`config.mk`:
```
export PLATFORM = asap7
export DESIGN_NAME = uart_rx_pkt_ctrl
export DESIGN_NICKNAME = d
export VERILOG_FILES = /design/src/rtl/uart_rx_pkt_ctrl.sv
export SDC_FILE = /design/constraint.sdc
export NUM_CORES = 1
export LEC_CHECK = 0
export ABC_AREA = 1
export BUFFER_PORTS_ARGS = -buffer_cell BUFx2_ASAP7_75t_R
export CORE_MARGIN = 0.5
export CORE_UTILIZATION = 30
export CORNER = BC
export CTS_CLUSTER_DIAMETER = 25
export CTS_CLUSTER_SIZE = 8
export DETAILED_ROUTE_END_ITERATION = 10
export GPL_TIMING_DRIVEN = 0
export PLACE_DENSITY = 0.5
export SYNTH_ARGS = -nofsm -noshare
export SYNTH_HDL_FRONTEND = slang
export SYNTH_SLANG_ARGS = --single-unit
export TNS_END_PERCENT = 50
```
`constraint.sdc`:
```
# times in ps, capacitances in fF
create_clock -name tick -period 300 [get_ports tick]
set_clock_uncertainty 15 [all_clocks]
set_input_delay 60 -clock tick [delete_from_list [all_inputs] [get_ports tick]]
set_output_delay 60 -clock tick [all_outputs]
set_load 10 [all_outputs]
```
`src/rtl/uart_rx_pkt_ctrl.sv`:
```
// Purpose: frames UART bytes (SOF, LEN, payload, CHK), buffers the payload, releases it only after the checksum passes.
// Latency: out_valid rises the cycle after the CHK byte event; one payload byte per accepted cycle.
// Backpressure: out_data/out_valid hold while out_ready=0; the receiver is held in reset (rx_en=0) for the whole drain.
// Ports: tick (clock), reset (async active-low), rx_data/rx_done from the UART receiver, rx_en to its reset;
//        out_data/out_valid/out_ready/out_last payload stream; pkt_err pulse with sticky err_code (01 chk, 10 len, 11 timeout).
module uart_rx_pkt_ctrl #(
  parameter logic [7:0] SOF     = 8'hA5,
  parameter int         MAX_LEN = 16,
  parameter int         TIMEOUT = 480
) (
  input  logic       tick,
  input  logic       reset,
  input  logic [7:0] rx_data,
  input  logic       rx_done,
  output logic       rx_en,
  output logic [7:0] out_data,
  output logic       out_valid,
  input  logic       out_ready,
  output logic       out_last,
  output logic       pkt_err,
  output logic [1:0] err_code
);

  localparam int IW = (MAX_LEN > 1) ? $clog2(MAX_LEN) : 1;
  localparam int TW = $clog2(TIMEOUT + 1);

  typedef enum logic [2:0] {HUNT, LEN, PAY, CHK, DRAIN} state_t;

  state_t          state_q, state_d;
  logic            rx_done_q;
  logic            rx_en_q, rx_en_d;
  logic [7:0]      len_q, len_d;
  logic [7:0]      sum_q, sum_d;
  logic [7:0]      idx_q, idx_d;
  logic [TW-1:0]   tmo_q, tmo_d;
  logic            pkt_err_q, pkt_err_d;
  logic [1:0]      err_code_q, err_code_d;
  logic            wr_en;
  logic [7:0]      mem_q [MAX_LEN];

  // Rising edge of rx_done; a level held for several cycles yields one event.
  logic byte_ev;
  logic tmo_hit;
  logic idx_at_last;
  assign byte_ev     = rx_done & ~rx_done_q;
  assign tmo_hit     = (tmo_q == TW'(TIMEOUT - 1));
  assign idx_at_last = (idx_q == len_q - 8'd1);

  always_comb begin
    state_d    = state_q;
    len_d      = len_q;
    sum_d      = sum_q;
    idx_d      = idx_q;
    tmo_d      = '0;
    pkt_err_d  = 1'b0;
    err_code_d = err_code_q;
    wr_en      = 1'b0;
    unique case (state_q)
      HUNT: begin
        if (byte_ev && rx_data == SOF) state_d = LEN;
      end
      LEN: begin
        if (byte_ev) begin
          if (rx_data == 8'd0 || rx_data > 8'(MAX_LEN)) begin
            pkt_err_d  = 1'b1;
            err_code_d = 2'b10;
            state_d    = HUNT;
          end else begin
            len_d   = rx_data;
            sum_d   = rx_data;
            idx_d   = 8'd0;
            state_d = PAY;
          end
        end else if (tmo_hit) begin
          pkt_err_d  = 1'b1;
          err_code_d = 2'b11;
          state_d    = HUNT;
        end else begin
          tmo_d = tmo_q + 1'b1;
        end
      end
      PAY: begin
        if (byte_ev) begin
          wr_en = 1'b1;
          sum_d = sum_q + rx_data;
          if (idx_at_last) begin
            idx_d   = 8'd0;
            state_d = CHK;
          end else begin
            idx_d = idx_q + 8'd1;
          end
        end else if (tmo_hit) begin
          pkt_err_d  = 1'b1;
          err_code_d = 2'b11;
          state_d    = HUNT;
        end else begin
          tmo_d = tmo_q + 1'b1;
        end
      end
      CHK: begin
        if (byte_ev) begin
          if (rx_data == sum_q) begin
            idx_d   = 8'd0;
            state_d = DRAIN;
          end else begin
            pkt_err_d  = 1'b1;
            err_code_d = 2'b01;
            state_d    = HUNT;
          end
        end else if (tmo_hit) begin
          pkt_err_d  = 1'b1;
          err_code_d = 2'b11;
          state_d    = HUNT;
        end else begin
          tmo_d = tmo_q + 1'b1;
        end
      end
      DRAIN: begin
        // Receiver is held, so any rx_done edge here is ignored.
        if (out_ready) begin
          if (idx_at_last) begin
            idx_d   = 8'd0;
            state_d = HUNT;
          end else begin
            idx_d = idx_q + 8'd1;
          end
        end
      end
      default: state_d = HUNT;
    endcase
    // Registered so that rx_en stays low during reset and rises on the first edge after it.
    rx_en_d = (state_d != DRAIN);
  end

  always_ff @(posedge tick or negedge reset) begin
    if (!reset) begin
      state_q    <= HUNT;
      rx_done_q  <= 1'b0;
      rx_en_q    <= 1'b0;
      len_q      <= 8'd0;
      sum_q      <= 8'd0;
      idx_q      <= 8'd0;
      tmo_q      <= '0;
      pkt_err_q  <= 1'b0;
      err_code_q <= 2'b00;
    end else begin
      state_q    <= state_d;
      rx_done_q  <= rx_done;
      rx_en_q    <= rx_en_d;
      len_q      <= len_d;
      sum_q      <= sum_d;
      idx_q      <= idx_d;
      tmo_q      <= tmo_d;
      pkt_err_q  <= pkt_err_d;
      err_code_q <= err_code_d;
    end
  end

  // Payload buffer carries no reset; it is only read after being written.
  always_ff @(posedge tick) begin
    if (wr_en) mem_q[idx_q[IW-1:0]] <= rx_data;
  end

  assign rx_en     = rx_en_q;
  assign out_valid = (state_q == DRAIN);
  assign out_data  = out_valid ? mem_q[idx_q[IW-1:0]] : 8'h00;
  assign out_last  = out_valid & idx_at_last;
  assign pkt_err   = pkt_err_q;
  assign err_code  = err_code_q;

endmodule

```
-- Word level (Yosys, flattened, before mapping)
Memory sizes are Yosys's and may differ from the RTL's.
Index checks and enable logic that the tools add are counted.
- $add $sub $neg: 4
- magnitude comparators: 1
- eq/ne operators: 18
- muxes and demuxes: 45
- bitwise operators: 4
- reduce and logical (&&, ||, !) cells: 12
- operators with widths (operator ; number):
    8-bit 2-to-1 mux ; 11
    8-bit case mux with 4 select lines ; 1
    3-bit 2-to-1 mux ; 9
    9-bit 2-to-1 mux ; 3
    8-bit equality test ; 2
    8-bit case mux with 2 select lines ; 1
    3-bit case mux with 5 select lines ; 1
    2-bit 2-to-1 mux ; 7
    2-bit inequality test (second input constant) ; 6
    1-bit 2-to-1 mux ; 10
    9-bit by 1-bit adder with 9-bit output (second input constant) ; 1
    9-bit equality test (second input constant) ; 1
    3-bit inequality test (second input constant) ; 3
    8-bit by 1-bit adder with 8-bit output (second input constant) ; 1
    8-bit adder ; 1
    8-bit equality test (second input constant) ; 1
    8-bit by 5-bit greater-than comparator with 1-bit output (second input constant) ; 1
    8-bit zero test ; 1
    4-bit AND reduction ; 2
    8-bit by 1-bit subtractor with 8-bit output (second input constant) ; 1
    7-bit AND reduction ; 1
    3-bit by 2-bit equality test with 1-bit output (second input constant) ; 2
    2-bit case mux with 3 select lines ; 1
    4-bit nonzero test ; 1
    13 further kinds ; 15
- flip-flop bits (word level): 41
- RAM bits: 128
- memories: 1
- memories (name ; words ; bits a word ; rd ports ; clocked after memory_dff ; wr ports ; RTL line ; RTL):
    mem_q ; 16 ; 8 ; 1 ; 0 ; 1 ; 39 ; logic [7:0] mem_q [MAX_LEN];

-- Depth between registers and ports, before layout
Gate-level depths: netlist of the first run.
- depth after elaboration: 6
- depth in mapped cells: 13
- mapped depth without buffers: 12

-- Least setup slack after synthesis of the first run
OpenSTA, ideal clock, no wires.
- path type: in2reg
- start point: input rx_data[0]
- end point: register sum_q[6]
- arrival: 266.1 ps
- required time: 270.3 ps
- setup slack: 4.2 ps
- stages: 12
- path through: BUFx3 > INVx1 > NOR2x1 > MAJx2 > OAI21x1 > OR2x2 > AO21x1 > OA21x2 > FAx1 > AO21x1 > OAI22x1 > AO21x1
- longest elaborated chain between the ends: 4
- elaborated cells on any way between the ends: 8
- those cells by class: add/sub (1); order compare (1); eq/ne (1); mux (2); reduce/logical (3)
- RTL lines (what ; RTL line ; RTL):
    start: declaration ; 13 ; input logic [7:0] rx_data,
    8-bit by 5-bit greater-than comparator with 1-bit output / 8-bit zero test (equally long branches) ; 64 ; if (rx_data == 8'd0 || rx_data > 8'(MAX_LEN)) begin
    1-bit logical OR ; 64 ;
    2-bit inequality test (no source line) ; -- ;
    4-bit AND reduction (no source line) ; -- ;
    end signal: assignment ; 151 ; sum_q <= sum_d;
    end: declaration ; 33 ; logic [7:0] sum_q, sum_d;
Parallel ways exist; a longest one is shown, timed or not. The select of a mux whose other input is x is not followed.
A chain may end at the register's enable or synchronous reset.

-- Worst setup path after layout of the first run
- start point: register idx_q[0]
- end point: output out_data[6]
- longest elaborated chain between the ends: 2
- RTL lines (what ; RTL line ; RTL):
    start: declaration ; 34 ; logic [7:0] idx_q, idx_d;
    start signal: assignment ; 152 ; idx_q <= idx_d;
    memory read 16 x 8 bit ; -- ;
    8-bit 2-to-1 mux ; 166 ; assign out_data = out_valid ? mem_q[idx_q[IW-1:0]] : 8'h00;
    end: declaration ; 16 ; output logic [7:0] out_data,
Every way passes these cells.

==> results of run 1 <==
[worst max-delay path by stage]
stage	to	slack [ps]	depth (start not counted)
final	out_data[6]	-44	9
after global routing	out_data[1]	-57	9
after CTS	out_data[1]	-49	9
after detailed placement	out_data[0]	-35	9
after global placement	out_data[0]	-34	9
after floorplan	sum_q[6]	4	12
[flip-flops by register name, summed over array words and instances (netlist names)]
signal     cells
mem_q        128
sum_q          8
tmo_q          9
err_code       2
pkt_err        1
state_q        3
len_q          8
rx_done_q      1
idx_q          8
rx_en          1
[per-stage QoR]
stage | setup WS (ps) | utilization | area, um2 | setup TNS [ps]
floorplan | 4.196 | - | 128.9 | 0
global placement | -33.83 | 0.3204 | 134.9 | -290.1
detailed placement | -34.72 | 0.3204 | 134.9 | -297.7
CTS | -48.58 | 0.3467 | 146.0 | -428.9
global route | -56.76 | 0.3488 | 146.9 | -500.7
finish | -44.09 | 0.3488 | 146.9 | -386.7
[cell families (layout without fill, tap and decap cells)]
| logic type | count (synthesis) | in the layout | share of synthesized area |
|---|---|---|---|
| AND/OR/NAND/NOR | 293 | 294 | 0.2104 |
| AO/OA/AOI/OAI | 280 | 280 | 0.2359 |
| buffers and inverters | 238 | 330 | 0.09796 |
| flip-flops | 169 | 169 | 0.4159 |
| XOR/XNOR | 26 | 26 | 0.03315 |
| adder cells (fa/ha/maj) | 5 | 5 | 0.006309 |
| other | 1 | 41 | 0.0003441 |
[worst max-delay path, cell delays in order, from the launching register on]
cell	delay, ps
DFFASRHQNx1	43
BUFx6f	19
INVx6	8
NOR2x2	15
BUFx3	23
AO22x1	20
AO221x1	24
AOI22x1	13
AOI21x1	12
BUFx4f	22
[metal layers]
metal / track usage / routed length, um / part of all wire
M5: 0.01825 / 50 / 0.017
M4: 0.01340 / 99 / 0.034
M2: 0.1926 / 1340 / 0.47
M3: 0.1511 / 1389 / 0.48
M6: 0 / 0 / 0
M7: 0 / 0 / 0
[area by class of cell]
class	instances	share of cell area
buffer	54	0.03623
clock buffer	24	0.03415
clock inverter	8	0.009827
inverter	184	0.05589
multi-input combinational	605	0.4232
sequential	169	0.3599
tap	152	0.03018
tie	41	0.01221
timing repair buffer	60	0.03842
[cells in the mapped netlist (all sizes together) (2+ instances only)]
master	count
XOR2	17
AND4	2
AND3	27
AOI22	17
NOR2	183
AOI21	18
AO22	32
AO21	157
OA21	3
OAI22	2
NAND2	55
XNOR2	9
BUF	54
NAND3	7
OR2	2
FA	2
OAI21	17
AO221	32
DFFASRHQN	41
MAJ	3
DFFHQN	128
INV	184
AND2	13
[timing repair]
item / 4_1_cts / 5_1_grt
resized for setup: 71 / 5
gates cloned: 5 / 0
setup endpoints to repair: 9 / 9
hold endpoints to repair: 3 / 1
setup buffers: 22 / 7
hold buffers: 4 / 1
pin swaps: 11 / 14
[where the power goes]
group          switching, mW  total [mW]  internal (mW)
clock                  0.363       0.852          0.489
combinational          0.431       0.721          0.290
sequential            0.0158       0.845          0.829
[layout by cell type (no fill, tap or decap), types with 12 or more instances in the layout]
master / synthesis / final
BUFx10: 0 / 16
OAI21x1: 17 / 17
BUFx2: 33 / 41
BUFx6f: 1 / 19
TIEHIx1: 1 / 41
AO22x1: 32 / 30
AO221x1: 32 / 32
DFFHQNx1: 128 / 128
BUFx3: 19 / 52
NAND2x1: 54 / 53
AOI21x1: 18 / 18
AND3x1: 26 / 26
XOR2x2: 14 / 14
INVx1: 181 / 179
AOI22x1: 17 / 17
AO21x1: 157 / 157
DFFASRHQNx1: 41 / 41
NOR2x1: 178 / 175
AND2x2: 12 / 12
==> key figures, run 1 <==
Synth
  – Synth top area cells: DFFHQNx1, NOR2x1, DFFASRHQNx1
  – Register area share after synthesis: 0.4159
  – Share of the synthesized area in the top cell type: 0.2936
  – Yosys warns: 1
  – Synth unique cells: 40
  – Share of synthesized flip-flops with an asynchronous set or reset: 0.2426
  – Number of synthesized register bits: 169
  – Post-synthesis cell area: 127.1 um2
  – Syn_area_per_cell: 0.1256 um2
  – Main synth FF type: DFFHQNx1
  – Synthesized netlist cell count: about 1.0k
  – Leading area contributor after synthesis: DFFHQNx1

Setup path
  – Worst reg2reg endpoint: sum_q[6]
  – Setup crit start: idx_q[0]
  – R2R setup slack: approximately 38 ps
  – FF-to-FF Start: sum_q[1]
  – Critical Path End Type: primary output
  – CP max FO: 5
  – CP startpoint kind: flop
  – Worst R2R Path Depth: 10
  – Critical path class: reg -> out
  – Worst Path Required: 225 ps
  – Critical path arrival: around 270 ps

Clock network
  – Number of CTS-inserted buffers: 17
  – CTS sink count: 169
  – Worst-skew pair later-pin latency: 65 ps
  – CTS tree: done
  – H-tree levels: 4
  – Longest Clk Path Bufs: 2
  – Clock slew at reported path FFs: about 13 ps
  – Root Driver: BUFx4

Power and ir drop
  – VDD IR max: roughly 0.0065 V
  – PnR Total Power: 2.419 mW
  – Power per cell area: 16470 mW/mm2
  – Leakage power: 93.82 nW

Min path
  – Worst Hold Path Cells: 3
  – HP Start: rx_done
  – HP Class: in -> reg
  – Hold Path End: rx_done_q

Timing
  – Fin. Hold Viols: 0
  – Setup violators final: 9
  – RSZ-0062 raised after global routing: true
  – Hold_ws: around 5.8 ps
  – Final Max Slew Viols: 0
  – Peak Freq: 2906 MHz
  – Final worst slack: -44.09 ps
  – Slew margin rel.: 0.5317
  – Worst Tran Pin Value: 149.8 ps
  – Period utilization: 1.147
  – Tmin final: 344.1 ps

Layout
  – Layout Area Growth over Synthesis: 15.55%
  – Share of layout cells above drive strength 1: 0.1834
  – N_diodes: 0
  – Multi-input logic area: 62.15 um2
  – # fillers: just over 2k
  – Layout Cells excl Fill: 1297
  – # nets final: 1146
  – Register area: around 53 um2

Routing
  – DRC: 0
  – Avg Vias per Cell: 6.717
  – Number of vias in the routed layout: 8712
  – DR WL/cell: between 2 and 2.5 um
  – Residual antenna-violating net count after detailed routing: 0
  – 1st-iter DRT viols: 168
  – Detailed Routing Iterations Pass 1: 4
  – Wirelength, routed: 2.879 mm

Floorplan
  – I/O Pins: 26
  – Row cnt: 76
  – Die Span Y: approximately 22 um
  – Die width: 21.58 um
  – Area of the core: 421.1 um2
  – Initial Utilization: 0.3019
  – Die ar.: 465.8 um2

Job
  – Max cap viols: 0

Placed design
  – Hpwl dp: 1.974 mm
  – GP Congestion: 0.5634
  – PortBufs: 22
  – Cells after DPL: about 1.2k

Global route
  – Largest net degree at the start of global routing: between 40 and 50
  – Grt ovf: 0
  – First-pass GRT wire length: 4.319 mm
  – Gr usage total: 0.07689
  – Vias in the first global route: between 7k and 8k

Run status
  – Status: complete, but fails checks
  – Failing checks: setup timing
(Power assumes the default switching activity.)
==> run 2, diff against run 1 <==
--- a/config.mk
+++ b/config.mk
@@ -15,6 +15,7 @@
 export DETAILED_ROUTE_END_ITERATION = 10
 export GPL_TIMING_DRIVEN = 0
 export PLACE_DENSITY = 0.5
+export SETUP_SLACK_MARGIN = 2.0
 export SYNTH_ARGS = -nofsm -noshare
 export SYNTH_HDL_FRONTEND = slang
 export SYNTH_SLANG_ARGS = --single-unit
==> run 2 against run 1 <==
The flow still finishes with violations (setup timing). Via count about the same. Utilization barely moved. Routed wire length is essentially flat. Total power hardly changed. Critical path depth did not move. Non-clock buffer count did not move. Combinational power is essentially flat. First-iteration DRC count increased by 4.2%.
==> key figures, run 2 (same netlist as run 1, synthesis figures left out) <==
Timing
  – Slew margin rel.: 0.5317 (unchanged)
  – Final Max Slew Viols: 0 (unchanged)
  – RSZ-0062 raised after global routing: true (unchanged)
  – Final worst slack: -44.19 ps (was -44.09 ps)
  – Setup violators final: 9 (unchanged)
  – Worst Tran Pin Value: 149.8 ps (unchanged)
  – Tmin final: 344.2 ps (was 344.1 ps)
  – Period utilization: 1.147 (about the same)
  – Peak Freq: 2905 MHz (was 2906 MHz)
  – Fin. Hold Viols: 0 (unchanged)

Global route
  – Largest net degree at the start of global routing: 42 (unchanged)
  – Gr usage total: 0.07689 (unchanged)
  – First-pass GRT wire length: 4.319 mm (unchanged)
  – Grt ovf: 0 (unchanged)
  – Vias in the first global route: 7766 (unchanged)

Setup path
  – Critical path class: reg -> out (unchanged)
  – FF-to-FF Start: sum_q[1] (unchanged)
  – CP max FO: 5 (unchanged)
  – CP startpoint kind: flop (unchanged)
  – Critical Path End Type: primary output (unchanged)
  – Worst R2R Path Depth: 10 (unchanged)
  – Worst reg2reg endpoint: sum_q[6] (unchanged)
  – Critical path arrival: 269 ps (about the same)
  – Worst Path Required: 225 ps (about the same)
  – R2R setup slack: 38 ps (about the same)

Routing
  – 1st-iter DRT viols: 175 (was 168)
  – Highest routed layer: M5 (unchanged)
  – DR WL/cell: 2.221 um (was 2.220 um)
  – Number of vias in the routed layout: 8709 (was 8712)
  – M3 Wirelength: 1.389 mm (unchanged)
  – Wirelength, routed: 2.880 mm (was 2.879 mm)
  – Residual antenna-violating net count after detailed routing: 0 (unchanged)
  – DRC: 0 (unchanged)
  – M4 wire length: 97 um (was 99 um)
  – Avg Vias per Cell: 6.715 (was 6.717)
  – Detailed Routing Iterations Pass 1: 4 (unchanged)
  – Routed M2 length: 1.343 mm (was 1.340 mm)

Floorplan
  – Row cnt: 76 (unchanged)
  – Initial Utilization: 0.3019 (unchanged)
  – Area of the core: 421.1 um2 (unchanged)
  – Die width: 21.58 um (unchanged)
  – Die ar.: 465.8 um2 (unchanged)
  – Die Span Y: 21.58 um (unchanged)
  – I/O Pins: 26 (unchanged)

Run status
  – Status: complete, but fails checks (unchanged)
  – Failing checks: setup timing (unchanged)

Power and ir drop
  – VDD IR max: 0.006495 V (was 0.006479 V)
  – Power per cell area: 16470 mW/mm2 (about the same)
  – Leakage power: 93.86 nW (was 93.82 nW)

Min path
  – Worst Hold Path Cells: 3 (unchanged)
  – HP Class: in -> reg (unchanged)
  – HP Start: rx_done (unchanged)
  – Hold Path End: rx_done_q (unchanged)

Layout
  – # nets final: 1146 (unchanged)
  – Max reg flops: 128 (unchanged)
  – Layout Area Growth over Synthesis: 15.57% (was 15.55%)
  – Final instance area: 146.9 um2 (about the same)
  – # fillers: 2059 (was 2057)
  – N_diodes: 0 (unchanged)
  – Commonest non-fill, non-tap cell in the layout: INVx1 (unchanged)
  – Most frequent cells in the layout: INVx1, NOR2x1, AO21x1, DFFHQNx1, NAND2x1 (unchanged)
  – Multi-input logic area: 62.15 um2 (unchanged)
  – Register area: 52.87 um2 (unchanged)
  – Share of layout cells above drive strength 1: 0.1843 (was 0.1834)

Placed design
  – PortBufs: 22 (unchanged)
  – Place WS: -34.72 ps (unchanged)
  – GP Congestion: 0.5634 (unchanged)
  – Placed Area: 134.9 um2 (unchanged)
  – Hpwl dp: 1.974 mm (unchanged)

Clock network
  – Longest Clk Path Bufs: 2 (unchanged)
  – CTS sink count: 169 (unchanged)
  – H-tree levels: 4 (unchanged)
  – Clock slew at reported path FFs: 13 ps (about the same)
  – Number of CTS-inserted buffers: 17 (unchanged)
  – Worst-skew pair later-pin latency: 65 ps (about the same)
  – Root Driver: BUFx4 (unchanged)
  – CTS tree: done (unchanged)

Job
  – Max cap viols: 0 (unchanged)
run 2: worst max-delay path by stage:
stage | endpoint | startpoint | depth (start not counted)
finish | out_data[6] | idx_q[0] | 9
global route | out_data[1] | idx_q[0] | 9
CTS | out_data[1] | idx_q[0] | 9
detailed placement | out_data[0] | idx_q[0] | 9
global placement | out_data[0] | idx_q[0] | 9
floorplan | sum_q[6] | rx_data[0] | 12
run 2: final cells by class:
type	instances	share of cell area
buffer	54	0.03623
tie	41	0.01221
inverter	184	0.05598
clock inverter	8	0.009826
sequential	169	0.3599
multi-input combinational	605	0.4231
clock buffer	24	0.03414
tap	152	0.03017
timing repair buffer	60	0.03841
run 2: layer usage:
layer	track usage	up-vias
M7	0	-
M6	0	0
M5	0.01825	0
M4	0.01340	49
M3	0.1511	260
M2	0.1926	4952
M1	-	3448
run 2: power breakdown:
part	switching (mW)	leakage [nW]	internal [mW]	total, mW
clock	0.363	5.44	0.489	0.852
combinational	0.431	62.6	0.290	0.722
sequential	0.0162	25.8	0.829	0.846
run 2: what timing repair did:
action,4_1_cts,5_1_grt
setup endpoints to repair,9,10
endpoints found under the hold margin,3,1
pin swaps,11,14
setup buffers,22,7
hold buffers,4,1
cloned,5,0
gates resized for setup,71,6
run 2: critical path, stage by stage, from the launching register on:
cell and delay, ps:
DFFASRHQNx1 43, BUFx6f 19, INVx6 8, NOR2x2 15
BUFx3 23, AO22x1 20, AO221x1 24, AOI22x1 13
AOI21x1 12, BUFx4f 22
run 2: metrics by stage:
step           TNS [ps]  hold slack (ps)  cells  power (mW)  utilization
2_1_floorplan         0            23.94   1052       1.318            -
3_3_place_gp     -290.1            24.96   1226       1.421       0.3204
3_5_place_dp     -297.7            25.40   1226       1.422       0.3204
4_1_cts          -428.9           0.3325   1289       2.421       0.3467
5_1_grt          -500.7           0.3649   1297       2.486       0.3489
6_report         -386.8            5.845   1297       2.419       0.3489
==> run 3, diff against run 2 <==
--- a/config.mk
+++ b/config.mk
@@ -15,6 +15,7 @@
 export DETAILED_ROUTE_END_ITERATION = 10
 export GPL_TIMING_DRIVEN = 0
 export PLACE_DENSITY = 0.5
+export REMOVE_ABC_BUFFERS = 1
 export SETUP_SLACK_MARGIN = 2.0
 export SYNTH_ARGS = -nofsm -noshare
 export SYNTH_HDL_FRONTEND = slang
==> run 3 against run 2 <==
Highest routed layer unchanged. Combinational power rose by 1%. Routed wire length fell by 2.8%. Sequential share of layout area rose by 0.91 points. Critical path depth fell by 1. Flip-flop and latch count did not move. The run still ends with setup timing unresolved. Global-route usage fell by 0.25 points. Utilization fell by 0.86 points. Fmax fell by 1.3%. Sequential power rose by 2%. Largest power group is now registers. Worst setup slack got worse by 4.7 ps.
==> key figures, run 3 (same netlist as run 1, synthesis figures left out) <==
Timing
  – Setup TNS: -419.7 ps (was -386.8 ps)
  – Fin. Hold Viols: 0 (unchanged)
  – Peak Freq: 2867 MHz (was 2905 MHz)
  – Hold_ws: 4.206 ps (was 5.845 ps)
  – Worst Tran Pin Value: 183.3 ps (was 149.8 ps)
  – Period utilization: 1.163 (was 1.147)
  – Setup violators final: 9 (unchanged)
  – RSZ-0062 raised after global routing: true (unchanged)
  – Tmin final: 348.8 ps (was 344.2 ps)
  – Final worst slack: -48.84 ps (was -44.19 ps)
  – Slew margin rel.: 0.4272 (was 0.5317)
  – Final Max Slew Viols: 0 (unchanged)

Routing
  – DR WL/cell: 2.228 um (was 2.221 um)
  – Number of vias in the routed layout: 8580 (was 8709)
  – Residual antenna-violating net count after detailed routing: 0 (unchanged)
  – 1st-iter DRT viols: 151 (was 175)
  – Detailed Routing Iterations Pass 1: 4 (unchanged)
  – Avg Vias per Cell: 6.831 (was 6.715)
  – DRC: 0 (unchanged)
  – Wirelength, routed: 2.798 mm (was 2.880 mm)

Placed design
  – Hpwl dp: 1.599 mm (was 1.974 mm)
  – PortBufs: 25 (was 22)
  – Cells after DPL: 1175 (was 1226)
  – GP Congestion: 0.5321 (was 0.5634)

Power and ir drop
  – Psw: 0.8543 mW (was 0.8104 mW)
  – Power per cell area: 16330 mW/mm2 (was 16470 mW/mm2)
  – Flop pwr share: 0.368 (was 0.350)
  – PnR Total Power: 2.340 mW (was 2.419 mW)
  – Sw Share: 0.3651 (was 0.3350)
  – Leakage power: 88.64 nW (was 93.86 nW)
  – Internal: 1.486 mW (was 1.609 mW)
  – Clock network fraction of total power: 0.319 (was 0.352)
  – VDD IR max: 0.006115 V (was 0.006495 V)
  – Combinational share of power: 0.312 (was 0.298)

Setup path
  – CP cell instances: INVx3, NOR2x2, BUFx6f, AO22x2, AO221x1, AOI22x1, AOI21x1, BUFx6f (was BUFx6f, INVx6, NOR2x2, BUFx3, AO22x1, AO221x1, AOI22x1, AOI21x1, BUFx4f)
  – Worst path most repeated cell: BUFx6f
  – Critical path class: reg -> out (unchanged)
  – CP startpoint kind: flop (unchanged)
  – CP max FO: 6 (was 5)
  – Worst Path Required: 225 ps (about the same)
  – Critical path arrival: 274 ps (was 269 ps)
  – Slowest cell on the critical path: DFFASRHQNx1 (unchanged)
  – Critical Path End Type: primary output (unchanged)
  – Max incr delay on CP: 53 ps (was 43 ps)

Layout
  – Most frequent cells in the layout: INVx1, NOR2x1, AO21x1, DFFHQNx1, NAND2x1 (unchanged)
  – Register area: 52.87 um2 (unchanged)
  – Commonest non-fill, non-tap cell in the layout: INVx1 (unchanged)
  – Max reg flops: 128 (unchanged)
  – N_diodes: 0 (unchanged)
  – Core Util, Final: 0.3402 (was 0.3489)
  – Layout Area Growth over Synthesis: 12.71% (was 15.57%)
  – Share of layout cells above drive strength 1: 0.1621 (was 0.1843)
  – # nets final: 1106 (was 1146)
  – Layout Cells excl Fill: 1256 (was 1297)
  – # fillers: 2076 (was 2059)
  – Multi-input logic area: 63.34 um2 (was 62.15 um2)

Floorplan
  – I/O Pins: 26 (unchanged)
  – Row cnt: 76 (unchanged)
  – Die width: 21.58 um (unchanged)
  – Die ar.: 465.8 um2 (unchanged)
  – Area of the core: 421.1 um2 (unchanged)
  – Die Span Y: 21.58 um (unchanged)
  – Initial Utilization: 0.3019 (unchanged)

Clock network
  – Number of CTS-inserted buffers: 17 (unchanged)
  – Worst-skew pair later-pin latency: 66 ps (was 65 ps)
  – Longest Clk Path Bufs: 2 (unchanged)
  – Root Driver: BUFx4 (unchanged)
  – CTS tree: done (unchanged)
  – Clock slew at reported path FFs: 17 ps (was 13 ps)
  – H-tree levels: 4 (unchanged)
  – CTS sink count: 169 (unchanged)

Global route
  – Gr usage total: 0.07438 (was 0.07689)
  – Vias in the first global route: 7418 (was 7766)
  – Largest net degree at the start of global routing: 42 (unchanged)
  – First-pass GRT wire length: 4.201 mm (was 4.319 mm)
  – Grt ovf: 0 (unchanged)

Job
  – Max cap viols: 0 (unchanged)

Min path
  – HP Class: in -> reg (unchanged)

Run status
  – Failing checks: setup timing (unchanged)
  – Status: complete, but fails checks (unchanged)
==> run 3: power by group through the flow <==
stage / Clock [mW] / Combinational, mW / Sequential (mW)
floorplan: 0 / 0.365 / 0.890
global placement: 0 / 0.456 / 0.895
detailed placement: 0 / 0.457 / 0.895
CTS: 0.761 / 0.691 / 0.863
global route: 0.787 / 0.759 / 0.863
finish: 0.748 / 0.731 / 0.862
==> run 3: per-stage QoR <==
| step | setup WS [ps] | instance area (um2) |
|---|---|---|
| floorplan | -16.05 | 124.5 |
| global placement | -74.66 | 130.8 |
| detailed placement | -73.68 | 130.8 |
| CTS | -49.80 | 142.3 |
| global route | -57.92 | 143.3 |
| finish | -48.84 | 143.3 |
==> run 3: what timing repair did <==
action                                 CTS  global route
setup endpoints to repair              108            51
hold buffers                             4             0
pin swaps                               16            12
setup buffers                           31             6
gates resized for setup                 54             8
endpoints found under the hold margin    3             0
cloned                                   8             1
==> run 3: worst paths after layout <==
path	from	end	slack [ps]	cells after the start
max in group asynchronous	reset	idx_q[4]	234	1
worst min register to register	sum_q[7]	sum_q[7]	25	1
worst min-delay path	rx_data[4]	len_q[4]	4	2
min in group asynchronous	reset	tmo_q[3]	6	1
worst max-delay path	idx_q[0]	out_data[4]	-49	8
worst max register to register	idx_q[3]	mem_q[13][1]	30	5
==> run 3: area by class of cell <==
class,instances,share of cell area
Multi-Input combinational cell,612,0.4421
Sequential cell,169,0.3690
Inverter,184,0.05730
Timing Repair Buffer,67,0.04783
Tap cell,152,0.03094
Clock buffer,21,0.02727
Clock inverter,10,0.01303
Tie cell,41,0.01252
==> run 3: critical path, delay by kind of cell (launching register included) <==
family	cells	cell delay, ps
compound gates	4	75
simple gates	1	17
buf+inv	3	57
flops	1	53
==> run 3: routing by layer <==
metal	track usage	wire length, um	vias to the layer above
M1	-	-	3373
M2	0.1897	1288	4852
M3	0.1412	1298	325
M4	0.02200	186	30
M5	0.01109	24	0
M6	0	0	0
M7	0	0	-
